Note: the PDK is modified. The flow below ran on IHP SG13G2 with a modified .lib file, in which the cells' delays, pin capacitances and power were randomly rescaled. The results are therefore not those of the original IHP SG13G2. The other PDK files (.lef, .gds, wire RC) are unchanged.

**config.mk**
```make
export PLATFORM = ihp-sg13g2
export DESIGN_NAME = obstacle_engine
export DESIGN_NICKNAME = d
export VERILOG_FILES = /design/src/rtl/obstacle_pkg.sv /design/src/rtl/obstacle_lfsr.sv /design/src/rtl/obstacle_engine.sv
export SDC_FILE = /design/constraint.sdc
export NUM_CORES = 1
export LEC_CHECK = 0
export BUFFER_PORTS_ARGS = -buffer_cell sg13g2_buf_4
export CAP_MARGIN = 20
export CORE_MARGIN = 25
export CORE_UTILIZATION = 25
export DETAILED_ROUTE_END_ITERATION = 8
export LIB_FILES = /design/modified/sg13g2_stdcell_typ_1p20V_25C.lib
export MAX_ROUTING_LAYER = Metal4
export PLACE_DENSITY_LB_ADDON = 0.08
export REMOVE_ABC_BUFFERS = 1
export SLEW_MARGIN = 20
export SYNTH_ARGS = -nofsm -noshare
export SYNTH_HDL_FRONTEND = slang
export SYNTH_SLANG_ARGS = --single-unit
```
**constraint.sdc**
```tcl
create_clock -name clk -period 6 [get_ports clk]
set_input_delay 0.6 -clock clk [delete_from_list [all_inputs] [get_ports clk]]
set_output_delay 0.6 -clock clk [all_outputs]
set_load 0.01 [all_outputs]
```
**src/rtl/obstacle_pkg.sv**
```systemverilog
// Shared types and constants for the obstacle engine.
//   level_cfg_t : per-level obstacle speed, spawn period and spawn row
//   LEVEL_CFG   : 20-entry level table, indexed by the decoded level number
//   state_t     : engine state (IDLE, RUN, DEAD)
//   lowest_set  : one-hot-ish level enable decode, lowest set bit wins
package obstacle_pkg;

  localparam int SCREEN_H = 480;
  localparam int N_LEVELS = 20;

  typedef struct packed {
    logic [3:0] speed;    // px moved left per frame
    logic [7:0] period;   // frames between spawns
    logic [9:0] spawn_y;  // row used when the LFSR is not built
  } level_cfg_t;

  typedef enum logic [1:0] {
    IDLE = 2'd0,
    RUN  = 2'd1,
    DEAD = 2'd2
  } state_t;

  localparam level_cfg_t LEVEL_CFG [N_LEVELS] = '{
    '{4'd4,  8'd4,   10'd200},
    '{4'd6,  8'd200, 10'd300},
    '{4'd3,  8'd40,  10'd100},
    '{4'd4,  8'd32,  10'd150},
    '{4'd5,  8'd30,  10'd250},
    '{4'd5,  8'd24,  10'd350},
    '{4'd6,  8'd24,  10'd50},
    '{4'd6,  8'd20,  10'd400},
    '{4'd7,  8'd20,  10'd120},
    '{4'd7,  8'd18,  10'd220},
    '{4'd8,  8'd18,  10'd320},
    '{4'd8,  8'd16,  10'd420},
    '{4'd9,  8'd16,  10'd80},
    '{4'd9,  8'd14,  10'd180},
    '{4'd10, 8'd14,  10'd280},
    '{4'd10, 8'd12,  10'd380},
    '{4'd11, 8'd12,  10'd60},
    '{4'd12, 8'd10,  10'd160},
    '{4'd13, 8'd10,  10'd260},
    '{4'd15, 8'd8,   10'd360}
  };

  // Index of the lowest set bit; 0 when no bit is set (caller treats that as IDLE).
  function automatic logic [4:0] lowest_set(input logic [19:0] v);
    logic [4:0] idx;
    idx = 5'd0;
    for (int i = 19; i >= 0; i--) begin
      if (v[i]) idx = 5'(i);
      else      idx = idx;
    end
    return idx;
  endfunction

endpackage

```
**src/rtl/obstacle_lfsr.sv**
```systemverilog
// 16-bit Galois LFSR, polynomial x^16+x^14+x^13+x^11+1, seed 16'hACE1.
// Only built when OBSTACLE_LFSR_EN is defined.
//   clk, reset : clock, asynchronous active-high reset (reseeds)
//   en         : advance one step this cycle
//   value      : current LFSR state
module obstacle_lfsr (
  input  logic        clk,
  input  logic        reset,
  input  logic        en,
  output logic [15:0] value
);

  // LFSR state: right-shifting Galois form, taps 0xB400.
  always_ff @(posedge clk or posedge reset) begin
    if (reset) begin
      value <= 16'hACE1;
    end else if (en) begin
      value <= {1'b0, value[15:1]} ^ (value[0] ? 16'hB400 : 16'h0000);
    end else begin
      value <= value;
    end
  end

endmodule

```
**src/rtl/obstacle_engine.sv**
```systemverilog
// Obstacle engine: runs a fixed pool of obstacle slots once per frame_tick
// (spawn at the right edge, move left, retire off the left edge), counts
// frames and dodged obstacles, and flags player/obstacle overlap.
// Optional feature: define OBSTACLE_LFSR_EN to draw spawn rows from a
// 16-bit LFSR instead of the per-level table value.
// Ports:
//   clk, reset        clock, asynchronous active-high reset
//   frame_tick        1-cycle pulse per video frame
//   level_sel[19:0]   level enables, lowest set bit selects the level
//   menu_screen       sequencer in menu (forces IDLE)
//   win_screen        sequencer in win screen (forces IDLE)
//   player_x/y[9:0]   player top-left corner
//   game_time[10:0]   frames since run start, saturating
//   obj_count[10:0]   obstacles retired, saturating
//   player_died       1-cycle pulse, two cycles after the colliding tick
//   obj_valid/obj_x/obj_y  slot table for the renderer, slot i at [10i+:10]
module obstacle_engine
  import obstacle_pkg::*;
#(
  parameter int N_OBJ    = 8,
  parameter int SCREEN_W = 640,
  parameter int OBJ_W    = 16,
  parameter int PLAYER_W = 16
) (
  input  logic                 clk,
  input  logic                 reset,
  input  logic                 frame_tick,
  input  logic [19:0]          level_sel,
  input  logic                 menu_screen,
  input  logic                 win_screen,
  input  logic [9:0]           player_x,
  input  logic [9:0]           player_y,
  output logic [10:0]          game_time,
  output logic [10:0]          obj_count,
  output logic                 player_died,
  output logic [N_OBJ-1:0]     obj_valid,
  output logic [10*N_OBJ-1:0]  obj_x,
  output logic [10*N_OBJ-1:0]  obj_y
);

  localparam int IW = (N_OBJ > 1) ? $clog2(N_OBJ) : 1;

  state_t            state_r, state_nxt;
  logic              idle_cond;
  logic              clear;
  logic              run_tick;
  level_cfg_t        cfg;
  logic [9:0]        spawn_y;

  logic [N_OBJ-1:0]  valid_r, valid_nxt;
  logic [9:0]        x_r [N_OBJ];
  logic [9:0]        y_r [N_OBJ];
  logic [9:0]        x_nxt [N_OBJ];
  logic [9:0]        y_nxt [N_OBJ];
  logic [7:0]        spawn_cnt_r, spawn_cnt_nxt;
  logic              spawn_due;
  logic [IW-1:0]     spawn_slot;
  logic              free_found;
  logic [4:0]        retire_cnt;
  logic [11:0]       count_sum;
  logic              moved_r;
  logic              hit;
  logic              died_nxt;

  // Half of the 11-bit box test: object span [o, o+OBJ_W) vs player span [p, p+PLAYER_W).
  function automatic logic spans_overlap(input logic [9:0] o, input logic [9:0] p);
    logic [10:0] o_w, p_w;
    o_w = {1'b0, o};
    p_w = {1'b0, p};
    return (o_w < p_w + 11'(PLAYER_W)) && (p_w < o_w + 11'(OBJ_W));
  endfunction

  assign idle_cond = menu_screen | win_screen | (level_sel == 20'd0);
  assign cfg       = LEVEL_CFG[lowest_set(level_sel)];
  // Ticks only count in RUN; a flag raised in the same cycle wins and clears.
  assign run_tick  = (state_r == RUN) && !idle_cond && frame_tick;
  assign clear     = (state_r != RUN) || idle_cond;

`ifdef OBSTACLE_LFSR_EN
  logic [15:0] lfsr_value;
  logic [9:0]  lfsr_low;

  obstacle_lfsr u_lfsr (
    .clk   (clk),
    .reset (reset),
    .en    (run_tick),
    .value (lfsr_value)
  );

  // lfsr_low < 2*(SCREEN_H-OBJ_W), so one conditional subtract is the modulo.
  assign lfsr_low = {1'b0, lfsr_value[8:0]};
  assign spawn_y  = (lfsr_low >= 10'(SCREEN_H - OBJ_W)) ? (lfsr_low - 10'(SCREEN_H - OBJ_W))
                                                        : lfsr_low;
`else
  assign spawn_y = cfg.spawn_y;
`endif

  // Spawn timing: counter reloads on every due tick, even if the spawn is dropped.
  always_comb begin
    spawn_due     = ({1'b0, spawn_cnt_r} + 9'd1) >= {1'b0, cfg.period};
    spawn_cnt_nxt = spawn_due ? 8'd0 : (spawn_cnt_r + 8'd1);
  end

  // Per-tick slot update: move/retire every valid slot, then spawn into the
  // lowest slot that was already free before this tick.
  always_comb begin
    valid_nxt  = valid_r;
    x_nxt      = x_r;
    y_nxt      = y_r;
    retire_cnt = 5'd0;
    spawn_slot = '0;
    free_found = 1'b0;
    for (int i = 0; i < N_OBJ; i++) begin
      if (!valid_r[i] && !free_found) begin
        spawn_slot = IW'(i);
        free_found = 1'b1;
      end else begin
        free_found = free_found;
      end
    end
    for (int i = 0; i < N_OBJ; i++) begin
      if (valid_r[i]) begin
        if (x_r[i] < {6'd0, cfg.speed}) begin
          valid_nxt[i] = 1'b0;
          retire_cnt   = retire_cnt + 5'd1;
        end else begin
          x_nxt[i] = x_r[i] - {6'd0, cfg.speed};
        end
      end else begin
        valid_nxt[i] = 1'b0;
      end
    end
    if (spawn_due && free_found) begin
      valid_nxt[spawn_slot] = 1'b1;
      x_nxt[spawn_slot]     = 10'(SCREEN_W);
      y_nxt[spawn_slot]     = spawn_y;
    end else begin
      valid_nxt = valid_nxt;
    end
    count_sum = {1'b0, obj_count} + {7'd0, retire_cnt};
  end

  // Overlap test against the current (already moved) slot positions.
  always_comb begin
    hit = 1'b0;
    for (int i = 0; i < N_OBJ; i++) begin
      if (valid_r[i] && spans_overlap(x_r[i], player_x) && spans_overlap(y_r[i], player_y)) begin
        hit = 1'b1;
      end else begin
        hit = hit;
      end
    end
    // Only the cycle right after a move is checked, giving tick + 2 for the pulse.
    died_nxt = moved_r && hit;
  end

  // Next-state logic.
  always_comb begin
    state_nxt = state_r;
    case (state_r)
      IDLE: begin
        if (idle_cond) state_nxt = IDLE;
        else           state_nxt = RUN;
      end
      RUN: begin
        if (idle_cond)     state_nxt = IDLE;
        else if (died_nxt) state_nxt = DEAD;
        else               state_nxt = RUN;
      end
      DEAD: begin
        if (idle_cond) state_nxt = IDLE;
        else           state_nxt = RUN;
      end
      default: state_nxt = IDLE;
    endcase
  end

  // State register.
  always_ff @(posedge clk or posedge reset) begin
    if (reset) state_r <= IDLE;
    else       state_r <= state_nxt;
  end

  // Slot table, counters and collision pulse.
  always_ff @(posedge clk or posedge reset) begin
    if (reset) begin
      valid_r     <= '0;
      spawn_cnt_r <= 8'd0;
      game_time   <= 11'd0;
      obj_count   <= 11'd0;
      player_died <= 1'b0;
      moved_r     <= 1'b0;
      for (int i = 0; i < N_OBJ; i++) begin
        x_r[i] <= 10'd0;
        y_r[i] <= 10'd0;
      end
    end else if (clear) begin
      valid_r     <= '0;
      spawn_cnt_r <= 8'd0;
      game_time   <= 11'd0;
      obj_count   <= 11'd0;
      player_died <= 1'b0;
      moved_r     <= 1'b0;
      for (int i = 0; i < N_OBJ; i++) begin
        x_r[i] <= 10'd0;
        y_r[i] <= 10'd0;
      end
    end else begin
      player_died <= died_nxt;
      moved_r     <= run_tick;
      if (run_tick) begin
        valid_r     <= valid_nxt;
        spawn_cnt_r <= spawn_cnt_nxt;
        game_time   <= (game_time == 11'd2047) ? game_time : (game_time + 11'd1);
        obj_count   <= (count_sum > 12'd2047) ? 11'd2047 : count_sum[10:0];
        for (int i = 0; i < N_OBJ; i++) begin
          x_r[i] <= x_nxt[i];
          y_r[i] <= y_nxt[i];
        end
      end else begin
        valid_r <= valid_r;
      end
    end
  end

  assign obj_valid = valid_r;

  for (genvar g = 0; g < N_OBJ; g++) begin : g_pack
    assign obj_x[10*g +: 10] = x_r[g];
    assign obj_y[10*g +: 10] = y_r[g];
  end

endmodule

```
**ihp-sg13g2_excerpts/config.mk**
```make
# From ihp-sg13g2/config.mk (excerpt)
# The design's config.mk overrides what is set with ?=.
export DONT_USE_CELLS += \
sg13g2_lgcp_1 \
sg13g2_sighold \
sg13g2_slgcp_1 \
sg13g2_dfrbp_2
export IO_PLACER_V ?= Metal2
export IO_PLACER_H ?= Metal3
export CORE_MARGIN ?= 17.5
export PLACE_DENSITY ?= 0.65
export MIN_ROUTING_LAYER    ?= Metal2
export MAX_ROUTING_LAYER    ?= Metal5
```
**ihp-sg13g2_excerpts/tech.lef**
```lef
# From ihp-sg13g2/lef/sg13g2_tech.lef (excerpt)
LAYER Metal2
  TYPE ROUTING ;
  DIRECTION VERTICAL ;
  PITCH 0.48 ;
  WIDTH 0.20 ;
END Metal2
LAYER Metal3
  TYPE ROUTING ;
  DIRECTION HORIZONTAL ;
  PITCH 0.42 ;
  WIDTH 0.20 ;
END Metal3
LAYER Metal4
  TYPE ROUTING ;
  DIRECTION VERTICAL ;
  PITCH 0.48 ;
  WIDTH 0.20 ;
END Metal4
LAYER Metal5
  TYPE ROUTING ;
  DIRECTION HORIZONTAL ;
  PITCH 0.42 ;
  WIDTH 0.20 ;
END Metal5
# From ihp-sg13g2/lef/sg13g2_stdcell.lef (excerpt)
SITE CoreSite
  CLASS CORE ;
  SIZE 0.48 BY 3.78 ;
END CoreSite
```
**ihp-sg13g2_excerpts/setRC.tcl**
```tcl
# From ihp-sg13g2/setRC.tcl (excerpt)
# Resistance in kohm and capacitance in pF, per um of wire. Final timing uses extracted values instead.
set_layer_rc -layer Metal2 -resistance 2.53519E-03 -capacitance 1.69121E-04
set_layer_rc -layer Metal3 -resistance 1.54329E-03 -capacitance 1.82832E-04
set_layer_rc -layer Metal4 -resistance 6.31424E-04 -capacitance 1.66454E-04
set_layer_rc -layer Metal5 -resistance 6.84051E-04 -capacitance 8.57431E-05
set_wire_rc -signal -resistance 2.07259E-03 -capacitance 1.73072E-04
set_wire_rc -clock -resistance 2.48603E-03 -capacitance 1.44812E-04
```
**ihp-sg13g2_excerpts/modified/cells.lib**
```liberty
/* modified .lib: these are not the original PDK's values */
/* An excerpt, not the whole library; the values are the modified ones that the flow read. Cells:
   for some kinds of gate, the type with the most instances after synthesis of the first run. Some
   cells of the worst setup path after synthesis of the first run are included. Some of that path's
   arcs have their delay table, with only the index points near the path's slews and loads. Of an
   arc's conditions, only those that set its delay on the path are kept. The other tables are
   samples, cut to their first index points. Everything else is left out. */
/* /design/modified/sg13g2_stdcell_typ_1p20V_25C.lib (modified) */
library (sg13g2_stdcell_typ_1p20V_25C) {
  delay_model : table_lookup;
  capacitive_load_unit (1,pf);
  leakage_power_unit : "1pW";
  time_unit : "1ns";
  voltage_unit : "1V";
  nom_voltage : 1.2;
  power_lut_template (POWER_7x7ds1) {
    variable_1 : input_transition_time;
    variable_2 : total_output_net_capacitance;
  }
  lu_table_template (TIMING_DELAY_7x7ds1) {
    variable_1 : input_net_transition;
    variable_2 : total_output_net_capacitance;
  }
  power_lut_template (passive_POWER_7x1ds1) {
    variable_1 : input_transition_time;
  }
  cell (sg13g2_a21oi_1) {
    area : 9.072;
    cell_leakage_power : 238.112;
    pin (Y) {
      direction : "output";
      function : "!((A1*A2)+B1)";
      max_capacitance : 0.3;
    }
    pin (A1) {
      direction : "input";
      capacitance : 0.00259197;
    }
    pin (A2) {
      direction : "input";
      capacitance : 0.00262256;
    }
    pin (B1) {
      direction : "input";
      capacitance : 0.00247533;
    }
  }
  cell (sg13g2_a221oi_1) {
    area : 14.5152;
    pin (Y) {
      direction : "output";
      function : "!((A1*A2)+(B1*B2)+C1)";
      max_capacitance : 0.3;
      timing () {
        related_pin : "B1";
        timing_sense : negative_unate;
        timing_type : combinational;
        when : "(A1 * !A2 * B2 * !C1)";
        cell_fall (TIMING_DELAY_7x7ds1) {
          index_1 ("0.0186, 0.0966");
          index_2 ("0.001, 0.0234");
          values ( \
            "0.0329031, 0.101191", \
            "0.0556093, 0.131664" \
          );
        }
      }
    }
    pin (A1) {
      direction : "input";
      capacitance : 0.00255123;
    }
    pin (A2) {
      direction : "input";
      capacitance : 0.00258212;
    }
    pin (B1) {
      direction : "input";
      capacitance : 0.0025151;
    }
    pin (B2) {
      direction : "input";
      capacitance : 0.00259771;
    }
    pin (C1) {
      direction : "input";
      capacitance : 0.00245607;
    }
  }
  cell (sg13g2_and2_1) {
    area : 9.072;
    cell_leakage_power : 177.517;
    pin (X) {
      direction : "output";
      function : "(A*B)";
      max_capacitance : 0.3;
      timing () {
        related_pin : "A";
        timing_sense : positive_unate;
        timing_type : combinational;
        cell_rise (TIMING_DELAY_7x7ds1) {
          index_1 ("0.0186, 0.0966");
          index_2 ("0.001, 0.0234");
          values ( \
            "0.0822089, 0.167502", \
            "0.122124, 0.208624" \
          );
        }
      }
    }
    pin (A) {
      direction : "input";
      capacitance : 0.00284767;
    }
    pin (B) {
      direction : "input";
      capacitance : 0.00284045;
    }
  }
  cell (sg13g2_buf_1) {
    area : 7.2576;
    cell_leakage_power : 133.484;
    pin (X) {
      direction : "output";
      function : "A";
      max_capacitance : 0.3;
      internal_power () {
        related_pin : "A";
        rise_power (POWER_7x7ds1) {
          index_1 ("0.0186, 0.0966");
          index_2 ("0.001, 0.0234, 0.039");
          values ( \
            "0.00674302, 0.00722682, 0.00721439", \
            "0.0064228, 0.00681935, 0.00690997" \
          );
        }
      }
    }
    pin (A) {
      direction : "input";
      capacitance : 0.00176544;
    }
  }
  cell (sg13g2_buf_8) {
    area : 23.5872;
    pin (X) {
      direction : "output";
      function : "A";
      max_capacitance : 2.4;
      timing () {
        related_pin : "A";
        timing_sense : positive_unate;
        timing_type : combinational;
        cell_fall (TIMING_DELAY_7x7ds1) {
          index_1 ("0.0186, 0.0966");
          index_2 ("0.001, 0.1872");
          values ( \
            "0.0750186, 0.153015", \
            "0.119236, 0.198672" \
          );
        }
      }
    }
    pin (A) {
      direction : "input";
      capacitance : 0.00668131;
    }
  }
  cell (sg13g2_dfrbpq_1) {
    area : 48.9888;
    cell_leakage_power : 735.143;
    pin (Q) {
      direction : "output";
      function : "IQ";
      max_capacitance : 0.3;
      timing () {
        related_pin : "CLK";
        timing_sense : non_unate;
        timing_type : rising_edge;
        cell_rise (TIMING_DELAY_7x7ds1) {
          index_1 ("0.0186, 0.0966");
          index_2 ("0.001, 0.0234");
          values ( \
            "0.165691, 0.234849", \
            "0.205516, 0.275284" \
          );
        }
      }
    }
    pin (CLK) {
      direction : "input";
      capacitance : 0.00265889;
      internal_power () {
        rise_power (passive_POWER_7x1ds1) {
          index_1 ("0.0186, 0.0966");
          values ( \
            "0.0118201, 0.0114067" \
          );
        }
      }
    }
    pin (D) {
      direction : "input";
      capacitance : 0.00136284;
    }
    pin (RESET_B) {
      direction : "input";
      capacitance : 0.00488319;
    }
    ff (IQ,IQN) {
      clear : "RESET_B'";
      clocked_on : "CLK";
      next_state : "D";
    }
  }
  cell (sg13g2_inv_1) {
    area : 5.4432;
    cell_leakage_power : 86.3144;
    pin (Y) {
      direction : "output";
      function : "!(A)";
      max_capacitance : 0.3;
      timing () {
        related_pin : "A";
        timing_sense : negative_unate;
        timing_type : combinational;
        cell_rise (TIMING_DELAY_7x7ds1) {
          index_1 ("0.0186, 0.0966");
          index_2 ("0.001, 0.0234");
          values ( \
            "0.0166574, 0.0687665", \
            "0.0322651, 0.103177" \
          );
        }
      }
    }
    pin (A) {
      direction : "input";
      capacitance : 0.00237998;
    }
  }
  cell (sg13g2_mux2_1) {
    area : 18.144;
    cell_leakage_power : 315.314;
    pin (X) {
      direction : "output";
      function : "(!S*A0)+(S*A1)";
      max_capacitance : 0.3;
      timing () {
        related_pin : "A0";
        timing_sense : positive_unate;
        timing_type : combinational;
        cell_rise (TIMING_DELAY_7x7ds1) {
          index_1 ("0.0186, 0.0966, 0.174");
          index_2 ("0.001, 0.0234, 0.039");
          values ( \
            "0.0606548, 0.114873, 0.148953", \
            "0.08792, 0.142394, 0.176548", \
            "0.106474, 0.161633, 0.195897" \
          );
        }
      }
    }
    pin (A0) {
      direction : "input";
      capacitance : 0.00269713;
    }
    pin (A1) {
      direction : "input";
      capacitance : 0.00279807;
    }
    pin (S) {
      direction : "input";
      capacitance : 0.0048988;
    }
  }
  cell (sg13g2_nand2_1) {
    area : 7.2576;
    cell_leakage_power : 122.681;
    pin (Y) {
      direction : "output";
      function : "!(A*B)";
      max_capacitance : 0.3;
    }
    pin (A) {
      direction : "input";
      capacitance : 0.00334768;
    }
    pin (B) {
      direction : "input";
      capacitance : 0.00345462;
    }
  }
  cell (sg13g2_nand3_1) {
    area : 9.072;
    pin (Y) {
      direction : "output";
      function : "!(A*B*C)";
      max_capacitance : 0.3;
      timing () {
        related_pin : "C";
        timing_sense : negative_unate;
        timing_type : combinational;
        cell_fall (TIMING_DELAY_7x7ds1) {
          index_1 ("0.0186, 0.0966");
          index_2 ("0.001, 0.0234");
          values ( \
            "0.0577226, 0.194438", \
            "0.0837218, 0.226001" \
          );
        }
      }
    }
    pin (A) {
      direction : "input";
      capacitance : 0.00334053;
    }
    pin (B) {
      direction : "input";
      capacitance : 0.00349101;
    }
    pin (C) {
      direction : "input";
      capacitance : 0.00345584;
    }
  }
  cell (sg13g2_nor2_1) {
    area : 7.2576;
    cell_leakage_power : 95.362;
    pin (Y) {
      direction : "output";
      function : "!(A+B)";
      max_capacitance : 0.3;
    }
    pin (A) {
      direction : "input";
      capacitance : 0.00246295;
    }
    pin (B) {
      direction : "input";
      capacitance : 0.00236444;
    }
  }
  cell (sg13g2_nor3_2) {
    area : 16.3296;
    pin (Y) {
      direction : "output";
      function : "!(A+B+C)";
      max_capacitance : 0.6;
      timing () {
        related_pin : "B";
        timing_sense : negative_unate;
        timing_type : combinational;
        cell_rise (TIMING_DELAY_7x7ds1) {
          index_1 ("0.0186, 0.0966");
          index_2 ("0.001, 0.0468");
          values ( \
            "0.0756961, 0.315192", \
            "0.104415, 0.349231" \
          );
        }
      }
    }
    pin (A) {
      direction : "input";
      capacitance : 0.00466535;
    }
    pin (B) {
      direction : "input";
      capacitance : 0.00465896;
    }
    pin (C) {
      direction : "input";
      capacitance : 0.0045132;
    }
  }
  cell (sg13g2_o21ai_1) {
    area : 9.072;
    cell_leakage_power : 248.214;
    pin (Y) {
      direction : "output";
      function : "!((A1+A2)*B1)";
      max_capacitance : 0.3;
      timing () {
        related_pin : "A2";
        timing_sense : negative_unate;
        timing_type : combinational;
        cell_rise (TIMING_DELAY_7x7ds1) {
          index_1 ("0.0186, 0.0966, 0.174");
          index_2 ("0.001, 0.0234");
          values ( \
            "0.0485416, 0.179582", \
            "0.0729548, 0.209153", \
            "0.0900899, 0.23804" \
          );
        }
      }
      internal_power () {
        related_pin : "B1";
        rise_power (POWER_7x7ds1) {
          index_1 ("0.0186, 0.0966, 0.174");
          index_2 ("0.001, 0.0234");
          values ( \
            "0.00181245, 0.00236207", \
            "0.00164831, 0.00210947", \
            "0.001807, 0.00195466" \
          );
        }
      }
    }
    pin (A1) {
      direction : "input";
      capacitance : 0.00300068;
    }
    pin (A2) {
      direction : "input";
      capacitance : 0.00297313;
    }
    pin (B1) {
      direction : "input";
      capacitance : 0.00285657;
    }
  }
  cell (sg13g2_or2_1) {
    area : 9.072;
    cell_leakage_power : 257.365;
    pin (X) {
      direction : "output";
      function : "(A+B)";
      max_capacitance : 0.3;
      timing () {
        related_pin : "B";
        timing_sense : positive_unate;
        timing_type : combinational;
        cell_rise (TIMING_DELAY_7x7ds1) {
          index_1 ("0.0186, 0.0966");
          index_2 ("0.001, 0.0234");
          values ( \
            "0.0349678, 0.0789367", \
            "0.0578643, 0.1023" \
          );
        }
      }
    }
    pin (A) {
      direction : "input";
      capacitance : 0.00241938;
    }
    pin (B) {
      direction : "input";
      capacitance : 0.00225118;
    }
  }
  cell (sg13g2_tielo) {
    area : 7.2576;
    cell_leakage_power : 63.0543;
    pin (L_LO) {
      direction : "output";
      function : "0";
    }
  }
  cell (sg13g2_xnor2_1) {
    area : 14.5152;
    cell_leakage_power : 307.732;
    pin (Y) {
      direction : "output";
      function : "!(A^B)";
      max_capacitance : 0.3;
      timing () {
        related_pin : "B";
        timing_sense : positive_unate;
        timing_type : combinational;
        when : "A";
        cell_rise (TIMING_DELAY_7x7ds1) {
          index_1 ("0.0186, 0.0966");
          index_2 ("0.001, 0.0234, 0.039");
          values ( \
            "0.0612647, 0.121406, 0.159934", \
            "0.0902979, 0.151796, 0.190681" \
          );
        }
      }
    }
    pin (A) {
      direction : "input";
      capacitance : 0.00584666;
    }
    pin (B) {
      direction : "input";
      capacitance : 0.00529184;
    }
  }
}
```
(results with the modified .lib)
* The excerpt's cells in the synthesized netlist of the first run *
cells by type
  cell                           count  area (µm²)
  o21ai_1                        397    3601.6
  buf_1                          355    2576.4
  nor2_1                         355    2576.4
  nand2_1                        249    1807.1
  a21oi_1                        228    2068.4
  dfrbpq_1                       185    9062.9
  inv_1                          141    767.5
  nand3_1                        90     816.5
  a221oi_1                       74     1074.1
  xnor2_1                        65     943.5
  and2_1                         47     426.4
  or2_1                          42     381.0
  mux2_1                         40     725.8
  buf_8                          17     401.0
  nor3_2                         5      81.6
  tielo                          1      7.3
  types not in the excerpt (22)  616    6866.7
  total                          2907   34184.3

* Slew, load and delay along the worst setup path after synthesis of the first run *
No wires, ideal clock.

launch
  path kind = input port to flip-flop
  input arrival = 0.6000 ns

arc by arc
  cell            pins      transitions   input transition (ns)  fanout  load capacitance (pF)  arc delay (ns)  arrival at the output (ns)
  buf_8           A -> X    fall -> fall  0.0000                 4       0.0140                 0.0699          0.6699
  nor4_2          A -> Y    fall -> rise  0.0241                 1       0.0068                 0.1729          0.8428
  buf_8           A -> X    rise -> rise  0.1392                 6       0.0182                 0.1358          0.9786
  nand2b_1        B -> Y    rise -> fall  0.0338                 1       0.0028                 0.0506          1.0292
  buf_4           A -> X    fall -> fall  0.0332                 9       0.0273                 0.1044          1.1335
  nor3_2          B -> Y    fall -> rise  0.0427                 4       0.0147                 0.1568          1.2904
  buf_8           A -> X    rise -> rise  0.1566                 10      0.0266                 0.1465          1.4369
  mux2_1          A0 -> X   rise -> rise  0.0394                 1       0.0030                 0.0728          1.5096
  buf_4           A -> X    rise -> rise  0.0261                 5       0.0132                 0.1009          1.6106
  a221oi_1        B1 -> Y   rise -> fall  0.0369                 1       0.0066                 0.0556          1.6662
  buf_8           A -> X    fall -> fall  0.0643                 5       0.0236                 0.1105          1.7767
  buf_16          A -> X    fall -> fall  0.0308                 10      0.0246                 0.0870          1.8638
  [6 not listed]  -         -             -                      -       -                      -               -
  xnor2_1         B -> Y    rise -> rise  0.0856                 1       0.0059                 0.0996          2.5923
  xnor2_1         A -> Y    rise -> rise  0.0790                 1       0.0068                 0.1032          2.6955
  buf_8           A -> X    rise -> rise  0.0838                 9       0.0302                 0.1178          2.8134
  or2_1           B -> X    rise -> rise  0.0372                 2       0.0070                 0.0522          2.8656
  nand3_1         C -> Y    rise -> fall  0.0282                 1       0.0028                 0.0720          2.9376
  o21ai_1         A2 -> Y   fall -> rise  0.0656                 3       0.0089                 0.1106          3.0482
  a221oi_1        B2 -> Y   rise -> fall  0.1061                 1       0.0025                 0.0645          3.1127
  or4_1           A -> X    fall -> fall  0.0502                 1       0.0066                 0.1464          3.2591
  buf_8           A -> X    fall -> fall  0.0358                 6       0.0229                 0.0940          3.3531
  buf_8           A -> X    fall -> fall  0.0294                 10      0.0279                 0.0925          3.4456
  a21oi_1         A1 -> Y   fall -> rise  0.0314                 1       0.0026                 0.0438          3.4894
  nand2b_1        A_N -> Y  rise -> rise  0.0385                 1       0.0014                 0.0622          3.5516

at the end point
  data arrival time = 3.5516 ns
  data required time = 5.8744 ns
  setup slack = 2.3228 ns

(results with the modified .lib)
==> flow_summary_export.csv, run 1 <==
group,metric,value,unit
pwr,combPwrFrac,0.079,
outcome,violations,"fanout limit",
placed_design,io_buffers,219,
detailed_routing,drc,0,
die,row_count,97,
detailed_routing,viasPerCell,6.81,
sta,finalCriticalPeriod,4.80,ns
cells_and_area,drive_gt1_frac,0.102,
pwr,netSwitchingFraction,0.170,
pwr,ir_worst_vdd,2.19,mV
placed_design,dpl_cell_area,0.0354,mm²
sta,finalSetupViolations,0,
global_route,grtUsageTotal,0.119,
sta,worst_slew_pin_slew,0.813,ns
logic_synthesis,synth-seq-cells,185,
global_route,grt_max_degree,17,
setup_path,crit_path_top_delay_cell,"o21ai_1",
logic_synthesis,syn-instance-count,2907,
pwr,cellPowerDensity,107,mW/mm²
setup_path,cp_max_fo,8,
setup_path,cp-start-kind,"primary input",
clocking,cts_setup_buffers,0,
die,ios,236,
detailed_routing,wl,119000,µm
setup_path,path_buf_inv,8,
clocking,cts_tree,"done",
detailed_routing,dr.first_iter.drc_count,1325,
detailed_routing,postRouteAntennaNets,0,
setup_path,endpoint_kind,"flop",
run,max_cap_violations,0,
die,core_area,0.135,mm²
detailed_routing,vias,20300,
cells_and_area,nNetsFinal,3022,
clocking,cts_made_buffers,49,
cells_and_area,final_area,0.0377,mm²
clocking,cts_resized,0,
placed_design,gp_congestion,0.647,
pwr,leakagePower,7010,nW
detailed_routing,wl_metal4,4260,µm
cells_and_area,diodes,0,
cells_and_area,synthToLayoutAreaGrowth,10.2,%
detailed_routing,dr.pass1.iters,5,
clocking,cts_max_level,5,
setup_path,crit_path_max_incr_delay,0.37,ns
pwr,pwr-share-seq,0.443,
setup_path,crit_family,"buffers and inverters",
global_route,antenna_found_initial,0,
clocking,cts-root-buf,"buf_16",
clocking,cts_buffer_depth,3,
logic_synthesis,ys_types,38,
global_route,grt_pass1_vias,20300,
min_path,min_path_type,"reg2reg",
sta,timing.slew.headroom,0.676,
setup_path,crit_type,"in2reg",
sta,rsz0062_at_grt,"false",
detailed_routing,wire_per_inst,39.9,µm
logic_synthesis,syn-cell-area,0.0342,mm²
global_route,grt_pass1_wl,169000,µm
sta,period_share,0.800,
clocking,cts_hold_buf,0,
cells_and_area,post-route-util,0.278,
pwr,internal-power,3.34,mW
sta,drv_slew,0,
global_route,grt-ovfl-total,0,
die,die-area,0.176,mm²
logic_synthesis,yosysWarnings,1,
logic_synthesis,synth_top_area_cell,"dfrbpq_1",
setup_path,cp.required,6.23,ns
detailed_routing,wl_metal2,58800,µm
outcome,status,"complete, but fails checks",
pwr,p_switching,0.687,mW
detailed_routing,wl_metal3,55800,µm
sta,drv_fanout,1,
logic_synthesis,synth.yosys.seq_area_share,0.265,
setup_path,crit_top_cell,"buf_1",
placed_design,dp_hpwl,98700,µm
logic_synthesis,yosys-top-cells-area,"dfrbpq_1, o21ai_1, buf_1",
die,initial_core_util,0.253,
clocking,clk_pin_slew,0.03,ns
clocking,clock_latency,0.37,ns
sta,finClkSkew,0.0264,ns
sta,fmax,208,MHz
die,tap_cells,0,
setup_path,crit_arrival,5.03,ns
clocking,cts.sinks,185,
cells_and_area,n_fill_cell,9485,
die,die-width,420,µm
logic_synthesis,synth.avg_cell_area,11.8,µm²
logic_synthesis,synth_top_cell_area_share,0.265,
sta,tns,0,ns
sta,hold_violations,0,
die,fp.dieH,420,µm
pwr,pwr-share-clk,0.478,
-- cell type report --
cell class | instances | area, µm² | share of cell area
Clock buffer | 56 | 2320 | 0.0617
Inverter | 141 | 767 | 0.0204
Multi-Input combinational cell | 2152 | 20700 | 0.549
Sequential cell | 185 | 9060 | 0.241
Tie cell | 16 | 116 | 0.00308
Timing Repair Buffer | 432 | 4730 | 0.125
-- cells by family (layout without fill, tap and decap cells) --
group | Yosys count | after routing | share of synthesized area
AND/OR/NAND/NOR | 1160 | 1160 | 0.291
AO/OA/AOI/OAI | 864 | 864 | 0.255
buffers and inverters | 569 | 629 | 0.130
flip-flops | 185 | 185 | 0.265
XOR/XNOR | 88 | 88 | 0.0374
multiplexers | 40 | 40 | 0.0212
other | 1 | 16 | 0.000212
-- worst paths after layout --
path	startpoint	to	slack, ns	depth (start not counted)
worst max-delay path	level_sel[7]	obj_count[9]$_DFFE_PP0P_	1.20	25
worst min-delay path	state_r[0]$_DFF_PP0_	state_r[0]$_DFF_PP0_	0.26	1
worst max register to register	obj_x[6]$_DFFE_PP0P_	obj_count[9]$_DFFE_PP0P_	2.34	18
worst min register to register	state_r[0]$_DFF_PP0_	state_r[0]$_DFF_PP0_	0.26	1
max in group asynchronous	reset	obj_x[12]$_DFFE_PP0P_	3.72	7
min in group asynchronous	reset	obj_y[66]$_DFFE_PP0P_	0.62	2
-- power groups by stage --
stage	combinational, mW	sequential, mW	clock (mW)
after detailed placement	0.318	1.80	0
after floorplan	0.166	1.81	0
final	0.317	1.79	1.93
after global routing	0.353	1.79	2.01
after CTS	0.319	1.79	1.94
after global placement	0.318	1.80	0
-- cells in the mapped netlist (all sizes together) --
| cell type | number |
|---|---|
| buf | 428 |
| or3 | 12 |
| inv | 141 |
| nor4 | 49 |
| or4 | 15 |
| nor2b | 60 |
| xnor2 | 65 |
| a221oi | 74 |
| nand3 | 90 |
| nor3 | 96 |
| a21o | 93 |
| nand2 | 252 |
| nand4 | 34 |
| a22oi | 70 |
| a21oi | 230 |
| o21ai | 397 |
| dfrbpq | 185 |
| and2 | 47 |
| xor2 | 23 |
| nor2 | 364 |
| mux2 | 40 |
| or2 | 42 |
| nand2b | 65 |
| nand3b | 16 |
| and3 | 13 |
| and4 | 5 |
| tielo | 1 |
-- metrics by stage --
stage                     hold WS (ns)  instances  total power, mW  setup slack [ns]
final                            0.261       2982             4.03              1.20
after global routing             0.276       2982             4.15             0.915
after CTS                        0.260       2982             4.05              1.35
after detailed placement         0.252       2926             2.12             0.908
after global placement           0.248       2926             2.12             0.992
after floorplan                  0.238       2494             1.98              1.49
-- sequential cells by signal, indices dropped and copies added, names as in the netlist --
signal / flops
moved_r: 1
obj_y: 64
state_r: 1
player_died: 1
obj_count: 11
obj_valid: 8
spawn_cnt_r: 8
obj_x: 80
game_time: 11
-- layout by cell type (no fill, tap or decap), drive strengths merged --
cell    netlist  routed
a21oi       230     230
nand4        34      34
mux2         40      40
and3         13      13
a22oi        70      70
nand2       252     252
nor2        364     364
nand2b       65      65
nand3        90      90
and4          5       5
or4          15      15
and2         47      47
xor2         23      23
or2          42      42
or3          12      12
inv         141     141
tielo         1      16
dfrbpq      185     185
nor4         49      49
a221oi       74      74
nand3b       16      16
xnor2        65      65
a21o         93      93
o21ai       397     397
nor3         96      96
nor2b        60      60
buf         428     488
-- per-layer routing --
layer	part of all wire	global-route usage	vias up
Metal1	-	-	10100
Metal4	0.036	0.00432	0
Metal3	0.47	0.147	486
Metal5	0	-	-
Metal2	0.49	0.199	9709
-- worst register-to-register path: cells and delay by family, from the launching register on --
kind	cells	stage delay, ns
buf+inv	5	0.84
xor+xnor	3	0.39
compound gates	4	0.56
simple gates	6	1.42
flops	1	0.29
No activity file was read; power rests on OpenSTA's default activity.
==> run 2: changes to the inputs <==
--- a/config.mk
+++ b/config.mk
@@ -5,6 +5,7 @@
 export SDC_FILE = /design/constraint.sdc
 export NUM_CORES = 1
 export LEC_CHECK = 0
+export ABC_AREA = 1
 export BUFFER_PORTS_ARGS = -buffer_cell sg13g2_buf_4
 export CAP_MARGIN = 20
 export CORE_MARGIN = 25
==> constraint.sdc (replaced) <==
create_clock -name clk -period 4.3 [get_ports clk]
set_input_delay 0.43 -clock clk [delete_from_list [all_inputs] [get_ports clk]]
set_output_delay 0.43 -clock clk [all_outputs]
set_load 0.01 [all_outputs]
(results with the modified .lib)
==> run 2 against run 1 <==
Against the previous run: the run still ends with fanout limit unresolved; worst hold slack lost 0.0014 ns; sequential power grew 40%; power grew 37%; non-clock buffer count shrank 46; sequential share of layout area grew 2.3 points; core utilization grew 1.6 points; largest power group unchanged; combinational power grew 16%; highest routed layer unchanged; design area shrank 8.6%; clock-buffer cell count is the same; sequential cell count is the same; setup slack lost 0.90 ns.
==> flow_summary_export.csv, run 2 <==
group,metric,value,unit
outcome,status,"complete, but fails checks",
outcome,violations,"fanout limit",
detailed_routing,wl_metal3,49700,µm
clocking,clk_pin_slew,0.03,ns
sta,finClkSkew,0.00589,ns
sta,drv_slew,0,
setup_path,r2r_cells,17,
logic_synthesis,dominantRegCellSynth,"dfrbpq_1",
sta,finalCriticalPeriod,4.00,ns
pwr,ir_worst_vdd,4.54,mV
clocking,cts-root-buf,"buf_16",
clocking,cts_buffer_depth,3,
setup_path,cp-start-kind,"primary input",
detailed_routing,viasPerCell,6.40,
setup_path,crit_arrival,4.23,ns
die,core_area,0.117,mm²
sta,fmax,250,MHz
global_route,grt_max_degree,17,
clocking,cts_tree,"done",
min_path,min_path_type,"reg2reg",
logic_synthesis,synth_top_cell_area_share,0.305,
cells_and_area,synthToLayoutAreaGrowth,15.8,%
placed_design,io_buffers,219,
clocking,cts.sinks,185,
sta,timing.slew.headroom,0.762,
detailed_routing,wl_metal4,2570,µm
global_route,grt_pass1_vias,18200,
sta,hold_violations,0,
logic_synthesis,ys_types,37,
die,die-area,0.156,mm²
setup_path,crit_path_max_incr_delay,0.21,ns
logic_synthesis,synth.most_common_cell,"inv_1",
cells_and_area,final_common_cell,"inv_1",
detailed_routing,wire_per_inst,36.1,µm
cells_and_area,diodes,0,
cells_and_area,nNetsFinal,2777,
detailed_routing,postRouteAntennaNets,0,
sta,hold_slack,0.259,ns
setup_path,cp_max_fo,7,
logic_synthesis,yosys-top-cells-area,"dfrbpq_1, o21ai_1, nor2_1",
setup_path,endpoint_kind,"flop",
logic_synthesis,synth.avg_cell_area,11.7,µm²
logic_synthesis,synthTopCellsByCount,"inv_1, nor2_1, nand2_1",
die,row_count,90,
logic_synthesis,yosysWarnings,1,
setup_path,r2r-start,"spawn_cnt_r[0]$_DFFE_PP0P_",
sta,setup_ws,0.302,ns
pwr,cellPowerDensity,161,mW/mm²
detailed_routing,vias,17500,
pwr,leakagePower,5960,nW
min_path,whs_path_depth,1,
logic_synthesis,syn-cell-area,0.0297,mm²
die,fp.dieH,395,µm
detailed_routing,dr.first_iter.drc_count,792,
setup_path,crit_type,"in2reg",
sta,worst_slew_pin_slew,0.597,ns
placed_design,dp_hpwl,83100,µm
min_path,hp-start,"state_r[0]$_DFF_PP0_",
clocking,cts_hold_buf,0,
run,max_cap_violations,0,
setup_path,cp.required,4.53,ns
detailed_routing,drc,0,
placed_design,pre_cts_slack,-0.126,ns
logic_synthesis,synth-seq-cells,185,
global_route,grt-ovfl-total,0,
cells_and_area,post-route-util,0.294,
global_route,grtUsageTotal,0.113,
die,die-width,395,µm
clocking,cts_made_buffers,49,
logic_synthesis,synth_top_area_cell,"dfrbpq_1",
min_path,hold_path_end,"state_r[0]$_DFF_PP0_",
cells_and_area,layout_common_cells,"inv_1, nor2_1, nand2_1",
global_route,grt_pass1_wl,142000,µm
sta,period_share,0.930,
sta,tns,0,ns
setup_path,r2r_slack,1.33,ns
setup_path,rr_endpoint,"obj_y[23]$_DFFE_PP0P_",
clocking,cts_max_level,5,
die,tap_cells,0,
detailed_routing,wl,98700,µm
die,initial_core_util,0.254,
cells_and_area,largest_reg_flops,80,
detailed_routing,top_layer,"Metal4",
placed_design,gp_congestion,0.665,
logic_synthesis,synth.yosys.seq_area_share,0.305,
die,ios,236,
cells_and_area,drive_gt1_frac,0.144,
sta,finalSetupViolations,0,
setup_path,crit_path_top_delay_cell,"nand2_2",
logic_synthesis,syn-instance-count,2536,
sta,drv_fanout,1,
detailed_routing,wl_metal2,46500,µm
global_route,antenna_found_initial,0,
clocking,clock_latency,0.36,ns
detailed_routing,dr.pass1.iters,5,
run 2: cell types whose count changed after synthesis, sizes merged, moves of 44 or more:
cell   change
a21o      -66
inv      +272
and2      -45
xnor2     +61
buf      -172
nor3      -44
o21ai    -148
a22oi     +56
run 2: final cells by class:
class | count | area, µm²
inverter | 413 | 2320
multi-input combinational | 1681 | 16200
clock buffer | 56 | 2320
sequential | 185 | 9060
fill | 8151 | 82600
timing repair buffer | 386 | 4420
tie | 16 | 116
run 2: worst max path at each step:
stage	from	end	slack, ns
2_1_floorplan	level_sel[0]	obj_x[28]$_DFFE_PP0P_	-0.44
3_3_place_gp	level_sel[18]	obj_count[4]$_DFFE_PP0P_	0.02
3_5_place_dp	level_sel[13]	obj_count[5]$_DFFE_PP0P_	-0.13
4_1_cts	level_sel[13]	obj_count[5]$_DFFE_PP0P_	0.30
5_1_grt	level_sel[13]	obj_count[5]$_DFFE_PP0P_	-0.01
6_report	level_sel[8]	obj_count[5]$_DFFE_PP0P_	0.30
run 2: what timing repair did:
action,4_1_cts,5_1_grt
setup buffers,0,12
endpoints found under the hold margin,0,0
gates resized for setup,0,2
setup endpoints to repair,0,6
run 2: power breakdown:
group | switching (mW) | total [mW] | internal (mW)
Clock | 0.647 | 2.67 | 2.02
Sequential | 0.00357 | 2.50 | 2.50
Combinational | 0.242 | 0.369 | 0.126
Total | 0.893 | 5.54 | 4.64
run 2: metrics by stage:
| stage | power (mW) | std cells | area (µm²) |
|---|---|---|---|
| after floorplan | 2.73 | 2295 | 27700 |
| after CTS | 5.56 | 2725 | 34300 |
| after detailed placement | 2.89 | 2669 | 32000 |
| final | 5.54 | 2737 | 34400 |
| after global routing | 5.69 | 2737 | 34400 |
| after global placement | 2.89 | 2669 | 32000 |
run 2: logic make-up after synthesis:
kind of cell / after synthesis / share of synthesized area
compound gates: 695 / 0.243
xor+xnor: 144 / 0.0703
buf+inv: 669 / 0.151
simple gates: 842 / 0.231
flops: 185 / 0.305
other cells: 1 / 0.000244
run 2: metal layers:
layer	global-route usage	vias to the layer above
Metal4	0.000648	0
Metal2	0.180	8380
Metal3	0.150	368
Metal1	-	8775
Metal5	-	-
run 2: critical path, delay by kind of cell:
family	cells	cell delay (ns)
buffers and inverters	11	0.86
and+or+nand+nor	16	1.82
xor gates and xnor gates	2	0.30
AOI/OAI and AO/OA	11	0.80
